### config.mk
export PLATFORM = asap7
export DESIGN_NAME = pe_link_tx_ns
export DESIGN_NICKNAME = d
export VERILOG_FILES = /design/src/rtl/pe_link_pkg.sv /design/src/rtl/pe_link_fifo.sv /design/src/rtl/pe_link_tx_ns.sv
export SDC_FILE = /design/constraint.sdc
export NUM_CORES = 1
export LEC_CHECK = 0
export ABC_AREA = 1
export BUFFER_PORTS_ARGS = -buffer_cell BUFx3_ASAP7_75t_R
export CORE_MARGIN = 1
export CORE_UTILIZATION = 40
export CORNER = BC
export CTS_BUF_LIST = BUFx4_ASAP7_75t_R
export CTS_CLUSTER_DIAMETER = 30
export CTS_CLUSTER_SIZE = 40
export DETAILED_ROUTE_END_ITERATION = 8
export GPL_TIMING_DRIVEN = 1
export PLACE_DENSITY = 0.67
export SLEW_MARGIN = 20
export SYNTH_ARGS = -nofsm -noshare
export SYNTH_HDL_FRONTEND = slang
export SYNTH_HIERARCHICAL = 1
export SYNTH_MINIMUM_KEEP_SIZE = 0
export SYNTH_SLANG_ARGS = --single-unit
### constraint.sdc
# times in ps, capacitances in fF
create_clock -name clk -period 330 [get_ports clk]
set_input_delay 99 -clock clk [delete_from_list [all_inputs] [get_ports clk]]
set_output_delay 99 -clock clk [all_outputs]
set_load 2 [all_outputs]
### src/rtl/pe_link_pkg.sv
// Shared definitions for the PE tile north/south overlay link transmitter:
// link bit positions, destination codes, FSM states and small helpers.
package pe_link_pkg;

    localparam int NORTH_WIDTH    = 130;
    localparam int SOUTH_WIDTH    = 130;
    localparam int DATA_WIDTH     = 128;
    localparam int FIFO_ADDR_BITS = 2;
    localparam int CREDITS        = 4;
    localparam int CREDIT_BITS    = 3;

    localparam int LINK_VLD_BIT = 128;
    localparam int LINK_CRD_BIT = 129;

    localparam logic DEST_NORTH = 1'b0;
    localparam logic DEST_SOUTH = 1'b1;

    localparam logic [CREDIT_BITS-1:0] CREDIT_MAX = CREDIT_BITS'(CREDITS);
    localparam logic [CREDIT_BITS-1:0] CREDIT_ONE = CREDIT_BITS'(1);

    typedef enum logic [1:0] {
        IDLE  = 2'd0,
        RUN   = 2'd1,
        DRAIN = 2'd2
    } link_state_t;

    // One queued word: destination select above the payload.
    typedef struct packed {
        logic                  dest;
        logic [DATA_WIDTH-1:0] data;
    } fifo_word_t;

    // Builds an outgoing link word; everything is zero when no flit is sent.
    function automatic logic [NORTH_WIDTH-1:0] make_flit(input logic vld,
                                                         input logic [DATA_WIDTH-1:0] data);
        logic [NORTH_WIDTH-1:0] flit;
        flit = '0;
        if (vld) begin
            flit = {1'b0, 1'b1, data};
        end
        return flit;
    endfunction

    // Next credit count: a return and a send in the same cycle cancel out,
    // and a return arriving at the maximum is dropped.
    function automatic logic [CREDIT_BITS-1:0] credit_next(input logic [CREDIT_BITS-1:0] cnt,
                                                           input logic inc,
                                                           input logic dec);
        logic [CREDIT_BITS-1:0] nxt;
        nxt = cnt;
        if (inc && !dec && (cnt != CREDIT_MAX)) begin
            nxt = cnt + CREDIT_ONE;
        end else if (dec && !inc) begin
            nxt = cnt - CREDIT_ONE;
        end
        return nxt;
    endfunction

endpackage

### src/rtl/pe_link_fifo.sv
// Small synchronous FIFO holding words waiting for link credit.
// Pointers carry one extra wrap bit so full and empty are distinguishable.
module pe_link_fifo #(
    parameter int WIDTH     = 129,
    parameter int ADDR_BITS = 2
) (
    input  logic             clk,
    input  logic             reset,
    input  logic             push,
    input  logic             pop,
    input  logic [WIDTH-1:0] wdata,
    output logic [WIDTH-1:0] rdata,
    output logic             empty,
    output logic             full
);

    localparam int DEPTH = 1 << ADDR_BITS;
    localparam logic [ADDR_BITS:0] PTR_ONE = (ADDR_BITS+1)'(1);

    logic [WIDTH-1:0]   mem [DEPTH];
    logic [ADDR_BITS:0] wr_ptr;
    logic [ADDR_BITS:0] rd_ptr;
    logic               do_push;
    logic               do_pop;

    assign do_push = push && !full;
    assign do_pop  = pop && !empty;
    assign empty   = (wr_ptr == rd_ptr);
    assign full    = (wr_ptr[ADDR_BITS] != rd_ptr[ADDR_BITS]) &&
                     (wr_ptr[ADDR_BITS-1:0] == rd_ptr[ADDR_BITS-1:0]);
    assign rdata   = mem[rd_ptr[ADDR_BITS-1:0]];

    // Storage needs no reset; only the pointers define what is valid.
    always_ff @(posedge clk) begin
        if (do_push) begin
            mem[wr_ptr[ADDR_BITS-1:0]] <= wdata;
        end
    end

    // Advance write and read pointers; reset empties the queue.
    always_ff @(posedge clk or negedge reset) begin
        if (!reset) begin
            wr_ptr <= '0;
            rd_ptr <= '0;
        end else begin
            if (do_push) begin
                wr_ptr <= wr_ptr + PTR_ONE;
            end
            if (do_pop) begin
                rd_ptr <= rd_ptr + PTR_ONE;
            end
        end
    end

endmodule

### src/rtl/pe_link_tx_ns.sv
// Credit-based north/south link transmitter: queues local words and sends
// them strictly in order, each to the link named by its dest bit.
module pe_link_tx_ns
    import pe_link_pkg::*;
(
    input  logic                   clk,
    input  logic                   reset,
    input  logic                   ap_start,
    input  logic [DATA_WIDTH-1:0]  s_data,
    input  logic                   s_dest,
    input  logic                   s_valid,
    output logic                   s_ready,
    input  logic [NORTH_WIDTH-1:0] in_from_north,
    input  logic [SOUTH_WIDTH-1:0] in_from_south,
    output logic [NORTH_WIDTH-1:0] out_to_north,
    output logic [SOUTH_WIDTH-1:0] out_to_south,
    output logic                   busy,
    output logic                   credit_err
);

    link_state_t            state;
    logic [CREDIT_BITS-1:0] credit_north;
    logic [CREDIT_BITS-1:0] credit_south;
    fifo_word_t             head;
    logic                   fifo_empty;
    logic                   fifo_full;
    logic                   push;
    logic                   head_credit_ok;
    logic                   send;
    logic                   send_north;
    logic                   send_south;
    logic                   pulse_north;
    logic                   pulse_south;
    logic                   overflow;
    logic                   flit_pending;
    logic                   link_in_unused;

    // Only the credit bit of the incoming links carries meaning here.
    assign link_in_unused = ^{in_from_north[LINK_CRD_BIT-1:0], in_from_south[LINK_CRD_BIT-1:0]};

    assign s_ready        = (state == RUN) && !fifo_full;
    assign push           = s_valid && s_ready;
    assign head_credit_ok = (head.dest == DEST_SOUTH) ? (credit_south != '0) : (credit_north != '0);
    assign send           = !fifo_empty && head_credit_ok;
    assign send_north     = send && (head.dest == DEST_NORTH);
    assign send_south     = send && (head.dest == DEST_SOUTH);
    assign pulse_north    = in_from_north[LINK_CRD_BIT];
    assign pulse_south    = in_from_south[LINK_CRD_BIT];
    assign overflow       = (pulse_north && !send_north && (credit_north == CREDIT_MAX)) ||
                            (pulse_south && !send_south && (credit_south == CREDIT_MAX));
    assign flit_pending   = out_to_north[LINK_VLD_BIT] || out_to_south[LINK_VLD_BIT];
    assign busy           = (state != IDLE) || !fifo_empty;

    pe_link_fifo #(
        .WIDTH     (DATA_WIDTH + 1),
        .ADDR_BITS (FIFO_ADDR_BITS)
    ) u_fifo (
        .clk   (clk),
        .reset (reset),
        .push  (push),
        .pop   (send),
        .wdata ({s_dest, s_data}),
        .rdata (head),
        .empty (fifo_empty),
        .full  (fifo_full)
    );

    // Run/drain control; draining ends once the queue and output stage are clear.
    always_ff @(posedge clk or negedge reset) begin
        if (!reset) begin
            state <= IDLE;
        end else begin
            case (state)
                IDLE:    if (ap_start) state <= RUN;
                RUN:     if (!ap_start) state <= DRAIN;
                DRAIN: begin
                    if (ap_start) begin
                        state <= RUN;
                    end else if (fifo_empty && !flit_pending) begin
                        state <= IDLE;
                    end
                end
                default: state <= IDLE;
            endcase
        end
    end

    // Track downstream buffer space per direction and latch any credit overflow.
    always_ff @(posedge clk or negedge reset) begin
        if (!reset) begin
            credit_north <= CREDIT_MAX;
            credit_south <= CREDIT_MAX;
            credit_err   <= 1'b0;
        end else begin
            credit_north <= credit_next(credit_north, pulse_north, send_north);
            credit_south <= credit_next(credit_south, pulse_south, send_south);
            if (overflow) begin
                credit_err <= 1'b1;
            end
        end
    end

    // Register the popped head onto its link for exactly one cycle.
    always_ff @(posedge clk or negedge reset) begin
        if (!reset) begin
            out_to_north <= '0;
            out_to_south <= '0;
        end else begin
            out_to_north <= make_flit(send_north, head.data);
            out_to_south <= make_flit(send_south, head.data);
        end
    end

endmodule

### asap7_excerpts/config.mk
# Excerpt of asap7/config.mk
# A value set with ?= is a default, which the design's own settings replace.
export DONT_USE_CELLS          = *x1p*_ASAP7* *xp*_ASAP7*
export DONT_USE_CELLS          += SDF* ICG*
export IO_PLACER_H             ?= M4
export IO_PLACER_V             ?= M5
export PLACE_DENSITY ?= 0.60
export MIN_ROUTING_LAYER       ?= M2
export MIN_CLK_ROUTING_LAYER   ?= M4
export MAX_ROUTING_LAYER       ?= M7
### asap7_excerpts/tech.lef
# Excerpt of asap7/lef/asap7_tech_1x_201209.lef
LAYER M2
  TYPE ROUTING ;
  DIRECTION HORIZONTAL ;
  WIDTH 0.018 ;
  PITCH 0.045 0.036 ;
END M2
LAYER M3
  TYPE ROUTING ;
  DIRECTION VERTICAL ;
  PITCH 0.036 ;
  WIDTH 0.018 ;
END M3
LAYER M4
  TYPE ROUTING ;
  DIRECTION HORIZONTAL ;
  PITCH 0.048 ;
  WIDTH 0.024 ;
END M4
LAYER M5
  TYPE ROUTING ;
  DIRECTION VERTICAL ;
  PITCH 0.048 ;
  WIDTH 0.024 ;
END M5
LAYER M6
  TYPE ROUTING ;
  DIRECTION HORIZONTAL ;
  PITCH 0.064 ;
  WIDTH 0.032 ;
END M6
LAYER M7
  TYPE ROUTING ;
  DIRECTION VERTICAL ;
  PITCH 0.064 ;
  WIDTH 0.032 ;
  TYPE ROUTING ;
  DIRECTION VERTICAL ;
END M7
# Excerpt of asap7/lef/asap7sc7p5t_28_R_1x_220121a.lef
SITE asap7sc7p5t
  CLASS CORE ;
  SIZE 0.054 BY 0.270 ;
END asap7sc7p5t
### asap7_excerpts/setRC.tcl
# Excerpt of asap7/setRC.tcl
# kohm/um and fF/um, for estimates until the routed wires are extracted.
set_layer_rc -layer M2 -resistance 4.62311E-02 -capacitance 1.84542E-01
set_layer_rc -layer M3 -resistance 3.63251E-02 -capacitance 1.53955E-01
set_layer_rc -layer M4 -resistance 2.03083E-02 -capacitance 1.89434E-01
set_layer_rc -layer M5 -resistance 1.93005E-02 -capacitance 1.71593E-01
set_layer_rc -layer M6 -resistance 1.18619E-02 -capacitance 1.76146E-01
set_layer_rc -layer M7 -resistance 1.25311E-02 -capacitance 1.47030E-01
set_wire_rc -signal -resistance 3.23151E-02 -capacitance 1.73323E-01
set_wire_rc -clock -resistance 5.13971E-02 -capacitance 1.44549E-01
### asap7_excerpts/cells.lib
/* Parts of the Liberty data used for synthesis and timing (excerpt, values as in the source). It
   holds, for a selection of cell families, the type with the most instances after synthesis (run
   1). It also covers part of the worst setup path after synthesis (run 1). Delay tables are given
   for some arcs of that path, cut to the rows and columns near its slews and loads. Of an arc's
   conditions, only those that set its delay on the path are kept. Further tables are examples, with
   their first few index points only. Units and nominal conditions, the same in each file, are given
   once. Other cells, attributes and tables are omitted. */
/* asap7/lib/NLDM/asap7sc7p5t_AO_RVT_FF_nldm_211120.lib.gz */
library (asap7sc7p5t_AO_RVT_FF_nldm_211120) {
  delay_model : table_lookup;
  capacitive_load_unit (1,ff);
  leakage_power_unit : "1pW";
  time_unit : "1ps";
  voltage_unit : "1V";
  input_threshold_pct_fall : 50;
  input_threshold_pct_rise : 50;
  nom_temperature : 0;
  nom_voltage : 0.77;
  output_threshold_pct_fall : 50;
  output_threshold_pct_rise : 50;
  slew_lower_threshold_pct_fall : 10;
  slew_lower_threshold_pct_rise : 10;
  slew_upper_threshold_pct_fall : 90;
  slew_upper_threshold_pct_rise : 90;
  operating_conditions (PVT_0P77V_0C) {
    process : 1;
    temperature : 0;
    voltage : 0.77;
  }
  lu_table_template (delay_template_7x7_x1) {
    variable_1 : input_net_transition;
    variable_2 : total_output_net_capacitance;
  }
  cell (AOI21x1_ASAP7_75t_R) {
    area : 0.11664;
    pin (Y) {
      direction : output;
      function : "(!A1 * !B) + (!A2 * !B)";
      timing () {
        related_pin : "B";
        timing_sense : negative_unate;
        timing_type : combinational;
        when : "(A1 * !A2)";
        cell_fall (delay_template_7x7_x1) {
          index_1 ("10, 20");
          index_2 ("1.44, 2.88, 5.76");
          values ( \
            "8.12205, 10.7903, 15.9704", \
            "10.2935, 13.6661, 19.081" \
          );
        }
      }
    }
    pin (A1) {
      direction : input;
      capacitance : 1.23979;
    }
    pin (A2) {
      direction : input;
      capacitance : 1.08977;
    }
    pin (B) {
      direction : input;
      capacitance : 1.24162;
    }
  }
}
/* asap7/lib/NLDM/asap7sc7p5t_INVBUF_RVT_FF_nldm_220122.lib.gz */
library (asap7sc7p5t_INVBUF_RVT_FF_nldm_211120) {
  lu_table_template (delay_template_7x7_x1) {
    variable_1 : input_net_transition;
    variable_2 : total_output_net_capacitance;
  }
  cell (BUFx2_ASAP7_75t_R) {
    area : 0.0729;
    pin (Y) {
      direction : output;
      function : "A";
      timing () {
        related_pin : "A";
        timing_sense : positive_unate;
        timing_type : combinational;
        cell_fall (delay_template_7x7_x1) {
          index_1 ("10, 20");
          index_2 ("2.88, 5.76, 11.52, 23.04");
          values ( \
            "17.2451, 21.0313, 27.9712, 41.4448", \
            "20.3794, 24.1683, 31.066, 44.5322" \
          );
        }
      }
    }
    pin (A) {
      direction : input;
      capacitance : 0.577042;
    }
  }
  cell (INVx1_ASAP7_75t_R) {
    area : 0.04374;
    leakage_power () {
      value : 32.6162;
    }
    pin (Y) {
      direction : output;
      function : "!A";
    }
    pin (A) {
      direction : input;
      capacitance : 0.683716;
    }
  }
}
/* asap7/lib/NLDM/asap7sc7p5t_OA_RVT_FF_nldm_211120.lib.gz */
library (asap7sc7p5t_OA_RVT_FF_nldm_211120) {
  lu_table_template (delay_template_7x7_x1) {
    variable_1 : input_net_transition;
    variable_2 : total_output_net_capacitance;
  }
  power_lut_template (power_template_7x7_x1) {
    variable_1 : input_transition_time;
    variable_2 : total_output_net_capacitance;
  }
  cell (OAI21x1_ASAP7_75t_R) {
    area : 0.11664;
    leakage_power () {
      value : 91.5746;
    }
    pin (Y) {
      direction : output;
      function : "(!A1 * !A2) + (!B)";
      timing () {
        related_pin : "A2";
        timing_sense : negative_unate;
        timing_type : combinational;
        cell_rise (delay_template_7x7_x1) {
          index_1 ("5, 10");
          index_2 ("1.44, 2.88, 5.76");
          values ( \
            "9.5004, 13.1941, 20.5259", \
            "10.7015, 14.4116, 21.754" \
          );
        }
      }
      internal_power () {
        related_pin : "B";
        when : "(!A1 * A2)";
        rise_power (power_template_7x7_x1) {
          index_1 ("5, 10, 20");
          index_2 ("0.72, 1.44, 2.88");
          values ( \
            "0.448331, 0.457, 0.469057", \
            "0.437945, 0.443176, 0.454229", \
            "0.438069, 0.442039, 0.446175" \
          );
        }
      }
    }
    pin (A1) {
      direction : input;
      capacitance : 1.23921;
    }
    pin (A2) {
      direction : input;
      capacitance : 1.07892;
    }
    pin (B) {
      direction : input;
      capacitance : 1.37889;
    }
  }
}
/* asap7/lib/NLDM/asap7sc7p5t_SIMPLE_RVT_FF_nldm_211120.lib.gz */
library (asap7sc7p5t_SIMPLE_RVT_FF_nldm_250407) {
  lu_table_template (delay_template_7x7) {
    variable_1 : input_net_transition;
    variable_2 : total_output_net_capacitance;
  }
  cell (NAND2x1_ASAP7_75t_R) {
    area : 0.08748;
    cell_leakage_power : 73.0228;
    leakage_power () {
      value : 73.0228;
    }
    pin (Y) {
      direction : output;
      function : "(!A) + (!B)";
      timing () {
        related_pin : "B";
        timing_sense : negative_unate;
        timing_type : combinational;
        cell_fall (delay_template_7x7) {
          index_1 ("10, 20");
          index_2 ("0.72, 1.44");
          values ( \
            "6.2146, 8.04685", \
            "7.52647, 9.95867" \
          );
        }
      }
    }
    pin (A) {
      direction : input;
      capacitance : 1.07898;
    }
    pin (B) {
      direction : input;
      capacitance : 1.08055;
    }
  }
  cell (XNOR2x2_ASAP7_75t_R) {
    area : 0.16038;
    pin (Y) {
      direction : output;
      function : "(A * B) + (!A * !B)";
      timing () {
        related_pin : "B";
        timing_sense : non_unate;
        timing_type : combinational;
        cell_rise (delay_template_7x7) {
          index_1 ("20, 40");
          index_2 ("1.44, 2.88, 5.76");
          values ( \
            "24.3823, 26.647, 30.717", \
            "27.984, 30.251, 34.3231" \
          );
        }
      }
    }
    pin (A) {
      direction : input;
      capacitance : 1.08224;
    }
    pin (B) {
      direction : input;
      capacitance : 1.01434;
    }
  }
}
/* asap7/lib/NLDM/asap7sc7p5t_SEQ_RVT_FF_nldm_220123.lib */
library (asap7sc7p5t_SEQ_RVT_FF_nldm_220123) {
  lu_table_template (delay_template_7x7) {
    variable_1 : input_net_transition;
    variable_2 : total_output_net_capacitance;
  }
  cell (DFFASRHQNx1_ASAP7_75t_R) {
    area : 0.37908;
    pin (QN) {
      direction : output;
      function : "IQN";
      timing () {
        related_pin : "CLK";
        timing_sense : non_unate;
        timing_type : rising_edge;
        cell_rise (delay_template_7x7) {
          index_1 ("5, 10, 20");
          index_2 ("2.88, 5.76, 11.52");
          values ( \
            "46.3054, 55.9834, 72.4464", \
            "47.8334, 57.5094, 74.0094", \
            "50.5411, 60.2201, 76.7139" \
          );
        }
      }
    }
    pin (CLK) {
      direction : input;
      capacitance : 0.503152;
    }
    pin (D) {
      direction : input;
      capacitance : 0.623429;
    }
    pin (RESETN) {
      direction : input;
      capacitance : 0.802909;
    }
    pin (SETN) {
      direction : input;
      capacitance : 1.16446;
    }
    ff (IQN,IQNN) {
      clear : "!SETN";
      clocked_on : "CLK";
      next_state : "!D";
      preset : "!RESETN";
    }
  }
}
# Cells and area after synthesis (run 1), for the excerpt's cell types
[synth_cells_by_type] lib_cell="INVx1" n=805 area_um2=35.211
[synth_cells_by_type] lib_cell="NAND2x1" n=533 area_um2=46.627
[synth_cells_by_type] lib_cell="OAI21x1" n=529 area_um2=61.703
[synth_cells_by_type] lib_cell="BUFx2" n=330 area_um2=24.057
[synth_cells_by_type] lib_cell="DFFASRHQNx1" n=273 area_um2=103.489
[synth_cells_by_type] lib_cell="AOI21x1" n=11 area_um2=1.283
[synth_cells_by_type] lib_cell="XNOR2x2" n=5 area_um2=0.802
[synth_cells_by_type] lib_cell="types not in the excerpt (25)" n=2004 area_um2=326.140
[synth_cells_by_type] lib_cell="total" n=4490 area_um2=599.311

# Worst setup path after synthesis (run 1), arc by arc
# OpenSTA, ideal clock, no wires.
[synth_path_start] path_type="register to register" launch_clock_arrival_ps=0.0
[synth_path_arcs] lib_cell="DFFASRHQNx1" pins="CLK to QN" edges="rise to rise" input_transition_ps=0.0 fanout=3 load_fF=3.35 arc_delay_ps=46.4
[synth_path_arcs] lib_cell="BUFx2" pins="A to Y" edges="rise to rise" input_transition_ps=30.1 fanout=10 load_fF=6.25 arc_delay_ps=26.1
[synth_path_arcs] lib_cell="BUFx2" pins="A to Y" edges="rise to rise" input_transition_ps=21.8 fanout=10 load_fF=5.77 arc_delay_ps=23.9
[synth_path_arcs] lib_cell="BUFx2" pins="A to Y" edges="rise to rise" input_transition_ps=20.2 fanout=10 load_fF=10.16 arc_delay_ps=29.5
[synth_path_arcs] lib_cell="NOR2x1" pins="B to Y" edges="rise to fall" input_transition_ps=33.0 fanout=1 load_fF=0.63 arc_delay_ps=9.9
[synth_path_arcs] lib_cell="AO21x1" pins="B to Y" edges="fall to fall" input_transition_ps=11.1 fanout=1 load_fF=0.63 arc_delay_ps=16.1
[synth_path_arcs] lib_cell="AO21x1" pins="A2 to Y" edges="fall to fall" input_transition_ps=7.3 fanout=1 load_fF=1.33 arc_delay_ps=16.0
[synth_path_arcs] lib_cell="BUFx6f" pins="A to Y" edges="fall to fall" input_transition_ps=10.2 fanout=5 load_fF=7.07 arc_delay_ps=15.7
[synth_path_arcs] lib_cell="INVx4" pins="A to Y" edges="fall to rise" input_transition_ps=9.4 fanout=6 load_fF=5.42 arc_delay_ps=8.2
[synth_path_arcs] lib_cell="NAND2x1" pins="B to Y" edges="rise to fall" input_transition_ps=10.5 fanout=1 load_fF=1.08 arc_delay_ps=7.2
[synth_path_arcs] lib_cell="OAI21x1" pins="A2 to Y" edges="fall to rise" input_transition_ps=9.6 fanout=1 load_fF=2.23 arc_delay_ps=12.6
[synth_path_arcs] lib_cell="NOR2x2" pins="B to Y" edges="rise to fall" input_transition_ps=23.3 fanout=5 load_fF=3.47 arc_delay_ps=13.0
[synth_path_arcs] lib_cell="BUFx2" pins="A to Y" edges="fall to fall" input_transition_ps=15.9 fanout=10 load_fF=6.46 arc_delay_ps=23.7
[synth_path_arcs] lib_cell="BUFx2" pins="A to Y" edges="fall to fall" input_transition_ps=19.0 fanout=10 load_fF=6.56 arc_delay_ps=24.8
[synth_path_arcs] lib_cell="INVx1" pins="A to Y" edges="fall to rise" input_transition_ps=19.3 fanout=2 load_fF=2.48 arc_delay_ps=14.6
[synth_path_arcs] lib_cell="AOI21x1" pins="B to Y" edges="rise to fall" input_transition_ps=19.1 fanout=4 load_fF=4.46 arc_delay_ps=16.4
[synth_path_arcs] lib_cell="XNOR2x2" pins="B to Y" edges="fall to rise" input_transition_ps=26.9 fanout=1 load_fF=0.62 arc_delay_ps=24.3
[synth_path_end] t_arrival_ps=328.3 required_time_ps=315.3 path_slack_ps=-13.0

==> flow_metrics.py, run 1 <==
metrics = {
    "status": {
        "status": "finished, violations left",
        "violations": "setup timing",
    },
    "route": {
        "drt-wirelength-per-cell_um": 2.45,
        "via_count": 37300,
        "post_drt_via_cell_ratio": 7.07,
        "drt_iter0_markers": 552,
        "wl_m2_mm": 5.16,
        "drc": 0,
        "ant_nets": 0,
        "wl_m3_mm": 6.13,
        "wl_m4_mm": 1.08,
        "drt_pass1_iterations": 5,
        "wl_mm": 12.9,
    },
    "yosys": {
        "yosys.area_share.simple": 0.278,
        "ys_seq_area_frac": 0.424,
        "synth_cell_types": 32,
        "syn_inst": 4490,
        "ys_ff_latch": 789,
        "synth.cell_area_um2": 599,
        "synth_fa_ha_area_frac": 0,
        "synth_comb_area_leader": "simple AND/OR/NAND/NOR gates",
        "avgSynthCellArea_um2": 0.133,
        "synth_xor_area_frac": 0.00382,
        "ys_warn_count": 33,
        "synth_compound_area_frac": 0.172,
    },
    "timing": {
        "fin_tns_setup_ps": -27.3,
        "period_needed_ps": 344,
        "worst_slack_ps": -14.0,
        "hold_viol": 0,
        "tightest_slew_ps": 219,
        "rsz0062_at_grt": "true",
        "fin_crit_sh": 1.04,
        "hold_ws_ps": 11.2,
        "drv_slew": 0,
        "slew_headroom": 0.315,
        "finalClockSkew_ps": 15.3,
        "clock.fmax_mhz": 2910,
        "finalSetupViolCount": 2,
    },
    "pwr": {
        "ir_drop_mv": 15.6,
        "power_mw": 18.6,
        "p_leak_nw": 351,
        "powerDensity_nw_per_um2": 28800,
    },
    "die": {
        "io_pins": 656,
        "rows": 143,
        "die_h_um": 40.7,
        "die-area_um2": 1660,
        "core_um2": 1490,
        "start_util": 0.401,
        "fp.dieW_um": 40.7,
    },
    "clock_network": {
        "clock-sinks": 789,
        "cts.path.max_buffers": 3,
        "clkTransAtPathRegs_ps": 70,
        "root_buffer": "BUFx4",
        "insertion_delay_ps": 100,
        "tritoncts": "done",
        "cts_max_level": 1,
        "cts_buffers": 23,
    },
    "finish": {
        "nets": 5289,
        "layout_commonest_cell": "INVx1",
        "design_area_um2": 646,
        "n_antenna_cell": 0,
        "num-fill-cells": 7345,
        "area_growth_pct": 7.74,
        "post-route-util": 0.433,
        "final_cell_mix": "INVx1 (799), NAND2x1 (532), OAI21x1 (529), NAND3x1 (518), DFFHQNx1 (516)",
        "drive_gt1_frac": 0.160,
    },
    "hold_path": {
        "hold_class": "in -> reg",
        "hold_start": "s_data[0]",
    },
    "worst_setup_path": {
        "startpoint": "u_fifo/wr_ptr[0]$_DFFE_PN0P_",
        "path_class": "reg -> out",
        "cp-end-kind": "output port",
        "r2r_start": "u_fifo/rd_ptr[0]$_DFFE_PN0P_",
        "cp.arrival_ps": 245,
        "crit_required_ps": 231,
        "cp_max_fo": 3,
        "critical_path.startpoint_type": "flip-flop",
    },
    "grt": {
        "grt_max_degree": 130,
        "first_global_vias": 34100,
        "overflow": 0,
        "grtUsageTotal": 0.0915,
        "grt_first_pass_wirelength_mm": 19.4,
    },
    "place": {
        "dpl_cell_area_um2": 640,
        "io_buffer_count": 395,
        "place.gp.congestion": 0.543,
        "hpwl_mm": 8.60,
    },
    "run": {
        "drv_cap": 0,
    },
}
## worst paths after layout
check | end | cells after the start | slack (ps)
setup / recovery | s_ready | 6 | -14
hold / removal | u_fifo/mem[2][0]$_DFFE_PP_ | 3 | 11
setup reg to reg | credit_north[2]$_DFFE_PN1P_ | 15 | 10
hold reg to reg | u_fifo/mem[2][106]$_DFFE_PP_ | 3 | 42
max in group asynchronous | out_to_south[127]$_DFF_PN0_ | 3 | 216
min in group asynchronous | out_to_south[24]$_DFF_PN0_ | 2 | 22
## worst max-delay path: stages (launching register included)
cell         delay, ps
DFFASRHQNx1         53
XNOR2x2             29
NAND2x2             12
NOR2x1              12
INVx1                8
AND3x1              20
BUFx3               15
## kinds of logic after synthesis
logic type                after synthesis
DFF                                   789
xor gates and xnor gates               14
and+or+nand+nor                      1469
AOI/OAI and AO/OA                     930
other                                   3
buffers and inverters                1285
## synth_stat cells (all sizes together)
| master | n | area [um^2] |
|---|---|---|
| AO221 | 1 | 0.146 |
| TIEHI | 2 | 0.0875 |
| BUF | 477 | 38.1 |
| AND3 | 133 | 11.6 |
| NAND2 | 533 | 46.6 |
| XOR2 | 9 | 1.49 |
| AND2 | 132 | 11.5 |
| OAI21 | 529 | 61.7 |
| INV | 808 | 35.4 |
| AOI21 | 11 | 1.28 |
| TIELO | 1 | 0.0437 |
| AO22 | 129 | 16.9 |
| DFFHQN | 516 | 150 |
| OA21 | 1 | 0.102 |
| NAND3 | 518 | 83.1 |
| AO21 | 259 | 22.7 |
| NOR3 | 2 | 0.321 |
| DFFASRHQN | 273 | 103 |
| OR3 | 1 | 0.0875 |
| NOR2 | 149 | 13.2 |
| OR4 | 1 | 0.102 |
| XNOR2 | 5 | 0.802 |
## power by group
| group | total [mW] | switching [mW] | internal [mW] | leakage [nW] |
|---|---|---|---|---|
| Sequential | 6.58 | 0.553 | 6.03 | 110 |
| Combinational | 10.7 | 6.74 | 3.93 | 238 |
| Clock | 1.35 | 1.06 | 0.287 | 3.03 |
| Total | 18.6 | 8.36 | 10.3 | 351 |
## registers in the layout, summed over array words and instances, names as in the netlist, 2 cells and up
name           flops
u_fifo/rd_ptr      3
out_to_north     129
credit_north       3
u_fifo/wr_ptr      3
out_to_south     129
credit_south       3
state              2
u_fifo/mem       516
## final cells by class
class,instances,area (um^2),area share
clock buffers,38,3.88,0.00601
well taps,358,10.4,0.0162
tie cells,275,12.0,0.0186
flip-flops and latches,789,254,0.393
multi-input cells,2413,272,0.422
clock inverters,1,0.321,0.000497
inverters,808,35.6,0.0551
repair buffers,586,57.3,0.0888
## per-layer routing
layer	GRT usage	share of wire	vias up
M7	0	0	-
M6	0	0	0
M5	0.0223	0.041	0
M4	0.0210	0.084	265
M3	0.183	0.48	1720
M2	0.221	0.40	20800
M1	-	-	14400
## per-stage QoR
stage / worst slack (ps) / std cells
after global placement: 11.3 / 5216
after global routing: -32.9 / 5268
final: -14.0 / 5268
after floorplan: 4.71 / 4762
after CTS: -24.3 / 5261
after detailed placement: 8.09 / 5216
## repair_timing
item	in CTS	in global routing
hold buffers	1	1
hold endpoints to repair	2	2
gates resized for setup	3	1
pin swaps	2	4
setup endpoints to repair	3	84
setup buffers	5	5
Power figures use the tool's default switching activity.
==> inputs of run 2 (changes only) <==
ABC_AREA = not set   (was 1)
PLACE_DENSITY = 0.68   (was 0.67)
==> run 2 against run 1 <==
Net effect: the flow still finishes with violations (setup timing); critical endpoint unchanged; global-route usage decreased by 0.091 points; via count decreased by 12%; synthesized area decreased by 16%; sequential share of layout area increased by 6.3 points; highest routed layer unchanged; combinational power decreased by 4%; first-iteration DRC count increased by 21%; wire length decreased by 14%; clock skew decreased by 3.8 ps.
==> flow_metrics.py, run 2 <==
metrics = {
    "place": {
        "hpwl_mm": 7.27,
        "place.gp.congestion": 0.549,
        "io_buffer_count": 395,
        "dpl_cell_area_um2": 547,
    },
    "clock_network": {
        "cts_max_level": 1,
        "cts.path.max_buffers": 3,
        "insertion_delay_ps": 97,
        "clkTransAtPathRegs_ps": 56,
        "tritoncts": "done",
        "cts_buffers": 23,
        "root_buffer": "BUFx4",
        "clock-sinks": 789,
    },
    "route": {
        "via_count": 32700,
        "post_drt_via_cell_ratio": 7.00,
        "drt-wirelength-per-cell_um": 2.37,
        "wl_mm": 11.1,
        "drt_pass1_iterations": 4,
        "drt_iter0_markers": 670,
        "drc": 0,
        "ant_nets": 0,
    },
    "finish": {
        "nets": 4721,
        "layout_commonest_cell": "INVx1",
        "drive_gt1_frac": 0.324,
        "largest_reg_flops": 516,
        "n_antenna_cell": 0,
        "final_cell_mix": "INVx1 (662), DFFHQNx1 (516), BUFx3 (480), AO21x1 (405), AND3x1 (392)",
        "area_growth_pct": 10.1,
        "design_area_um2": 557,
    },
    "yosys": {
        "syn_inst": 3745,
        "ys_seq_area_frac": 0.502,
        "synth.cell_area_um2": 506,
        "synth_cell_types": 38,
        "ys_top_cells_by_area": "DFFHQNx1 (30%), DFFASRHQNx1 (20%), AO21x1 (7.0%)",
        "ys.flop_type": "DFFHQNx1",
        "synth.largest_area_cell": "DFFHQNx1",
        "ys_ff_latch": 789,
        "ys_async_sr_fraction": 0.346,
        "netlist.area_leader.share": 0.297,
        "avgSynthCellArea_um2": 0.135,
        "yosysMostFrequentCell": "INVx1",
        "ys_warn_count": 33,
        "ys_top_cells_by_count": "INVx1 (665), DFFHQNx1 (516), AO21x1 (405)",
    },
    "pwr": {
        "ir_drop_mv": 18.7,
        "p_comb_frac": 0.552,
        "pwr-share-seq": 0.376,
        "powerDensity_nw_per_um2": 33400,
        "swShare": 0.360,
        "switchingPower_mw": 6.69,
        "p_int_mw": 11.9,
        "p_leak_nw": 317,
        "clockPowerShare": 0.072,
    },
    "timing": {
        "hold_ws_ps": 9.89,
        "drv_slew": 0,
        "fin_crit_sh": 1.12,
        "finalSetupViolCount": 12,
        "rsz0062_at_grt": "true",
        "finalClockSkew_ps": 11.5,
        "worst_slack_ps": -38.6,
        "tightest_slew_ps": 268,
        "hold_viol": 0,
        "period_needed_ps": 369,
        "clock.fmax_mhz": 2710,
        "slew_headroom": 0.163,
    },
    "worst_setup_path": {
        "crit_top_cell": "BUFx3",
        "cp_max_fo": 3,
        "crit_required_ps": 231,
        "critical-path-slowest-cell": "DFFASRHQNx1",
        "ff2ff_path_depth": 13,
        "r2r-end": "u_fifo/mem[0][86]$_DFFE_PP_",
        "path_buf_inv": 4,
        "cp.arrival_ps": 270,
        "path_class": "reg -> out",
        "cp_top_family": "flip-flops",
        "r2r_start": "u_fifo/rd_ptr[1]$_DFFE_PN0P_",
        "max_stage_delay_ps": 58,
        "critical_path.cell_chain": "BUFx3, XOR2x1, OR3x4, INVx3, INVx2, AND3x1, BUFx3",
        "cp-end-kind": "output port",
        "reg2reg_slack_ps": -4,
        "critical_path.startpoint_type": "flip-flop",
    },
    "die": {
        "core_um2": 1260,
        "fp.dieW_um": 37.6,
        "rows": 131,
        "io_pins": 656,
        "die-area_um2": 1410,
        "start_util": 0.403,
        "die_h_um": 37.6,
    },
    "hold_path": {
        "hold_start": "s_data[52]",
        "hold_path_end": "u_fifo/mem[0][52]$_DFFE_PP_",
        "hold_class": "in -> reg",
        "whs_path_depth": 2,
    },
    "grt": {
        "first_global_vias": 29200,
        "grt_first_pass_wirelength_mm": 16.4,
        "overflow": 0,
        "grtUsageTotal": 0.0906,
        "grt_max_degree": 122,
    },
    "run": {
        "drv_cap": 0,
    },
    "status": {
        "status": "finished, violations left",
        "violations": "setup timing",
    },
}
-- run 2: cell count changes after synthesis, sizes merged, moves of 142 or more --
cell	delta
AND3	+261
AO21	+394
BUF	-200
INV	-142
NAND2	-268
NAND3	-517
OAI21	-529
-- run 2: layout make-up --
cell class	count	area, um^2
timing repair buffer	563	53.8
clock buffer	39	3.98
multi-input combinational	2010	194
fill	6139	700
tap	328	9.56
inverter	666	29.2
sequential	789	254
clock inverter	1	0.321
tie	275	12.0
-- run 2: how the worst max path moves through the flow --
stage	startpoint	end	slack, ps	cells after the start
after global placement	u_fifo/rd_ptr[1]$_DFFE_PN0P_	credit_north[0]$_DFFE_PN0P_	9	10
final	u_fifo/rd_ptr[1]$_DFFE_PN0P_	s_ready	-39	7
after CTS	u_fifo/rd_ptr[1]$_DFFE_PN0P_	s_ready	-43	7
after global routing	u_fifo/rd_ptr[1]$_DFFE_PN0P_	s_ready	-53	7
after floorplan	u_fifo/rd_ptr[1]$_DFFE_PN0P_	out_to_south[100]$_DFF_PN0_	40	12
after detailed placement	u_fifo/rd_ptr[1]$_DFFE_PN0P_	u_fifo/mem[2][77]$_DFFE_PP_	9	10
-- run 2: through the flow --
step	std cells	util	TNS [ps]	worst slack [ps]	total power [mW]
2_1_floorplan	4017	-	0	39.7	15.9
3_3_place_gp	4590	0.436	0	8.59	17.1
3_5_place_dp	4590	0.436	0	8.80	17.2
4_1_cts	4647	0.440	-81.0	-43.0	18.5
6_report	4671	0.443	-82.1	-38.6	18.6
5_1_grt	4671	0.443	-155	-53.0	19.2
-- run 2: cells by family (layout without fill, tap and decap cells) --
logic type,after synthesis,count (layout),synth area share
DFF,789,789,0.502
xor gates and xnor gates,14,14,0.00449
and+or+nand+nor,1073,1073,0.199
other,3,275,0.000259
buffers and inverters,943,1269,0.115
AOI/OAI and AO/OA,923,923,0.179
-- run 2: repair_timing --
item / in CTS / in global routing
hold buffers: 7 / 6
endpoints found under the setup margin: 3 / 228
setup buffers: 8 / 12
pin swaps: 2 / 1
resized for setup: 11 / 22
gates cloned: 2 / 5
hold endpoints to repair: 12 / 6
-- run 2: power groups by stage --
| stage | Clock [mW] | Sequential [mW] | Combinational (mW) |
|---|---|---|---|
| final | 1.34 | 7.00 | 10.3 |
| after global routing | 1.43 | 7.08 | 10.7 |
| after CTS | 1.36 | 6.99 | 10.2 |
| after detailed placement | 0 | 7.11 | 10.1 |
| after global placement | 0 | 7.10 | 10.0 |
| after floorplan | 0 | 7.04 | 8.88 |
-- run 2: per-layer routing --
metal | track usage | vias to the layer above | routed length, um
M5 | 0.0159 | 0 | 305
M6 | 0 | 0 | 0
M4 | 0.0280 | 220 | 1250
M7 | 0 | - | 0
M3 | 0.176 | 1854 | 5040
M1 | - | 12700 | -
M2 | 0.225 | 18000 | 4470
-- run 2: worst reg2reg max path: cells and delay by family, from the launching register on --
kind | cells | stage delay, ps
AOI/OAI and AO/OA | 2 | 34
xor gates and xnor gates | 1 | 19
buffers and inverters | 5 | 116
DFF | 1 | 58
and+or+nand+nor | 5 | 94
==> inputs of run 3 (changes only) <==
TNS_END_PERCENT = 1   (was not set)
==> run 3 against run 2 <==
Net effect: the flow still finishes with violations (setup timing); wire length down 0.62%; clock skew up 0.42 ps; first-iteration DRC count down 0.30%; sequential share of layout area up 0.14 points; global-route usage unchanged; combinational power about the same; critical path type unchanged.
==> flow_metrics.py, run 3 (synthesis results as in run 2) <==
metrics = {
    "route": {
        "wl_m3_mm": 5.01,
        "drc": 0,
        "drt_pass1_iterations": 4,
        "ant_nets": 0,
        "wl_m4_mm": 1.21,
        "via_count": 32600,
        "post_drt_via_cell_ratio": 7.00,
        "wl_mm": 11.0,
        "drt-wirelength-per-cell_um": 2.36,
        "wl_m2_mm": 4.46,
        "drt_iter0_markers": 668,
    },
    "clock_network": {
        "cts.path.max_buffers": 3,
        "insertion_delay_ps": 97,
        "cts_buffers": 23,
        "root_buffer": "BUFx4",
        "cts_max_level": 1,
        "tritoncts": "done",
        "clkTransAtPathRegs_ps": 57,
        "clock-sinks": 789,
    },
    "timing": {
        "slew_headroom": 0.239,
        "finalClockSkew_ps": 11.9,
        "hold_viol": 0,
        "rsz0062_at_grt": "true",
        "finalSetupViolCount": 14,
        "clock.fmax_mhz": 2710,
        "drv_slew": 0,
        "period_needed_ps": 369,
        "fin_crit_sh": 1.12,
        "fin_tns_setup_ps": -89.2,
        "worst_slack_ps": -38.6,
        "tightest_slew_ps": 244,
    },
    "die": {
        "fp.dieW_um": 37.6,
        "die_h_um": 37.6,
        "io_pins": 656,
        "rows": 131,
        "die-area_um2": 1410,
        "start_util": 0.403,
        "core_um2": 1260,
    },
    "worst_setup_path": {
        "path_class": "reg -> out",
        "cp_max_fo": 3,
        "cp.arrival_ps": 270,
        "crit_top_cell": "BUFx3",
        "max_stage_delay_ps": 58,
        "crit_required_ps": 231,
        "cp-end-kind": "output port",
        "critical_path.startpoint_type": "flip-flop",
        "critical_path.cell_chain": "BUFx3, XOR2x1, OR3x4, INVx3, INVx2, AND3x1, BUFx3",
        "critical-path-slowest-cell": "DFFASRHQNx1",
    },
    "run": {
        "drv_cap": 0,
    },
    "pwr": {
        "powerDensity_nw_per_um2": 33500,
        "power_mw": 18.6,
        "ir_drop_mv": 18.8,
        "p_leak_nw": 315,
    },
    "grt": {
        "overflow": 0,
        "first_global_vias": 29200,
        "grt_first_pass_wirelength_mm": 16.4,
        "grt_max_degree": 122,
        "grtUsageTotal": 0.0906,
    },
    "place": {
        "place_inst": 4590,
        "hpwl_mm": 7.27,
        "io_buffer_count": 395,
        "place.gp.congestion": 0.549,
        "dp_slack_ps": 8.80,
    },
    "finish": {
        "nets": 4706,
        "area_growth_pct": 9.73,
        "n_antenna_cell": 0,
        "fin_cells": 4656,
        "layout_commonest_cell": "INVx1",
        "largest_reg_flops": 516,
        "final_cell_mix": "INVx1 (662), DFFHQNx1 (516), BUFx3 (474), AO21x1 (404), AND3x1 (392)",
        "drive_gt1_frac": 0.322,
    },
    "status": {
        "violations": "setup timing",
        "status": "finished, violations left",
    },
    "hold_path": {
        "hold_class": "in -> reg",
    },
}
run 3: cell types whose count changed in the layout (fill, tap and decap cells not counted):
cell and change:
AO21x1 -1, BUFx12f -1, BUFx3 -6, BUFx4 -2, OR2x6 +1, AO21x2 +1, OR2x2 -1, BUFx6f -6
run 3: path summary, 6_finish.rpt:
check	end	slack [ps]	from	cells after the start
max	s_ready	-39	u_fifo/rd_ptr[1]$_DFFE_PN0P_	7
max reg2reg	u_fifo/mem[2][101]$_DFFE_PP_	-4	u_fifo/rd_ptr[1]$_DFFE_PN0P_	12
min	u_fifo/mem[0][52]$_DFFE_PP_	9	s_data[52]	2
min reg2reg	u_fifo/mem[3][53]$_DFFE_PP_	46	u_fifo/mem[3][53]$_DFFE_PP_	2
max in group asynchronous	out_to_south[123]$_DFF_PN0_	183	reset	4
min in group asynchronous	out_to_south[76]$_DFF_PN0_	21	reset	2
run 3: power breakdown:
part	switching, mW	internal [mW]
clock	1.05	0.294
sequential	0.783	6.21
combinational	4.85	5.40
total	6.68	11.9
run 3: cell type report:
class,count,area [um^2]
repair buffers,548,51.9
clock buffers,39,3.98
inverters,666,29.2
tie cells,275,12.0
multi-input cells,2010,194
flip-flops and latches,789,254
fillers,6134,702
clock inverters,1,0.321
well taps,328,9.56
run 3: worst max-delay path, delay by kind of cell, from the launching register on:
| family | cells | cell delay [ps] |
|---|---|---|
| flip-flops | 1 | 58 |
| AND/OR/NAND/NOR | 2 | 48 |
| XOR/XNOR | 1 | 18 |
| buffers and inverters | 4 | 47 |
run 3: metal layers:
layer,vias up,GRT usage,part of all wire
M1,12600,-,-
M2,17900,0.225,0.41
M3,1822,0.176,0.46
M4,224,0.0280,0.11
M5,0,0.0159,0.028
M6,0,0,0
M7,-,0,0
run 3: through the flow:
| stage | hold slack, ps | area [um^2] | util |
|---|---|---|---|
| 2_1_floorplan | 43.4 | 518 | - |
| 3_3_place_gp | 44.2 | 547 | 0.436 |
| 3_5_place_dp | 44.2 | 547 | 0.436 |
| 4_1_cts | 0.128 | 554 | 0.440 |
| 5_1_grt | 0.514 | 555 | 0.442 |
| 6_report | 9.32 | 555 | 0.442 |
run 3: repair_timing:
item                                    4_1_cts  5_1_grt
pin swaps                                     2        4
gates cloned                                  2        0
setup buffers                                 8        2
hold buffers                                  7        6
hold endpoints to repair                     12        6
endpoints found under the setup margin        3      228
gates resized for setup                      11       17
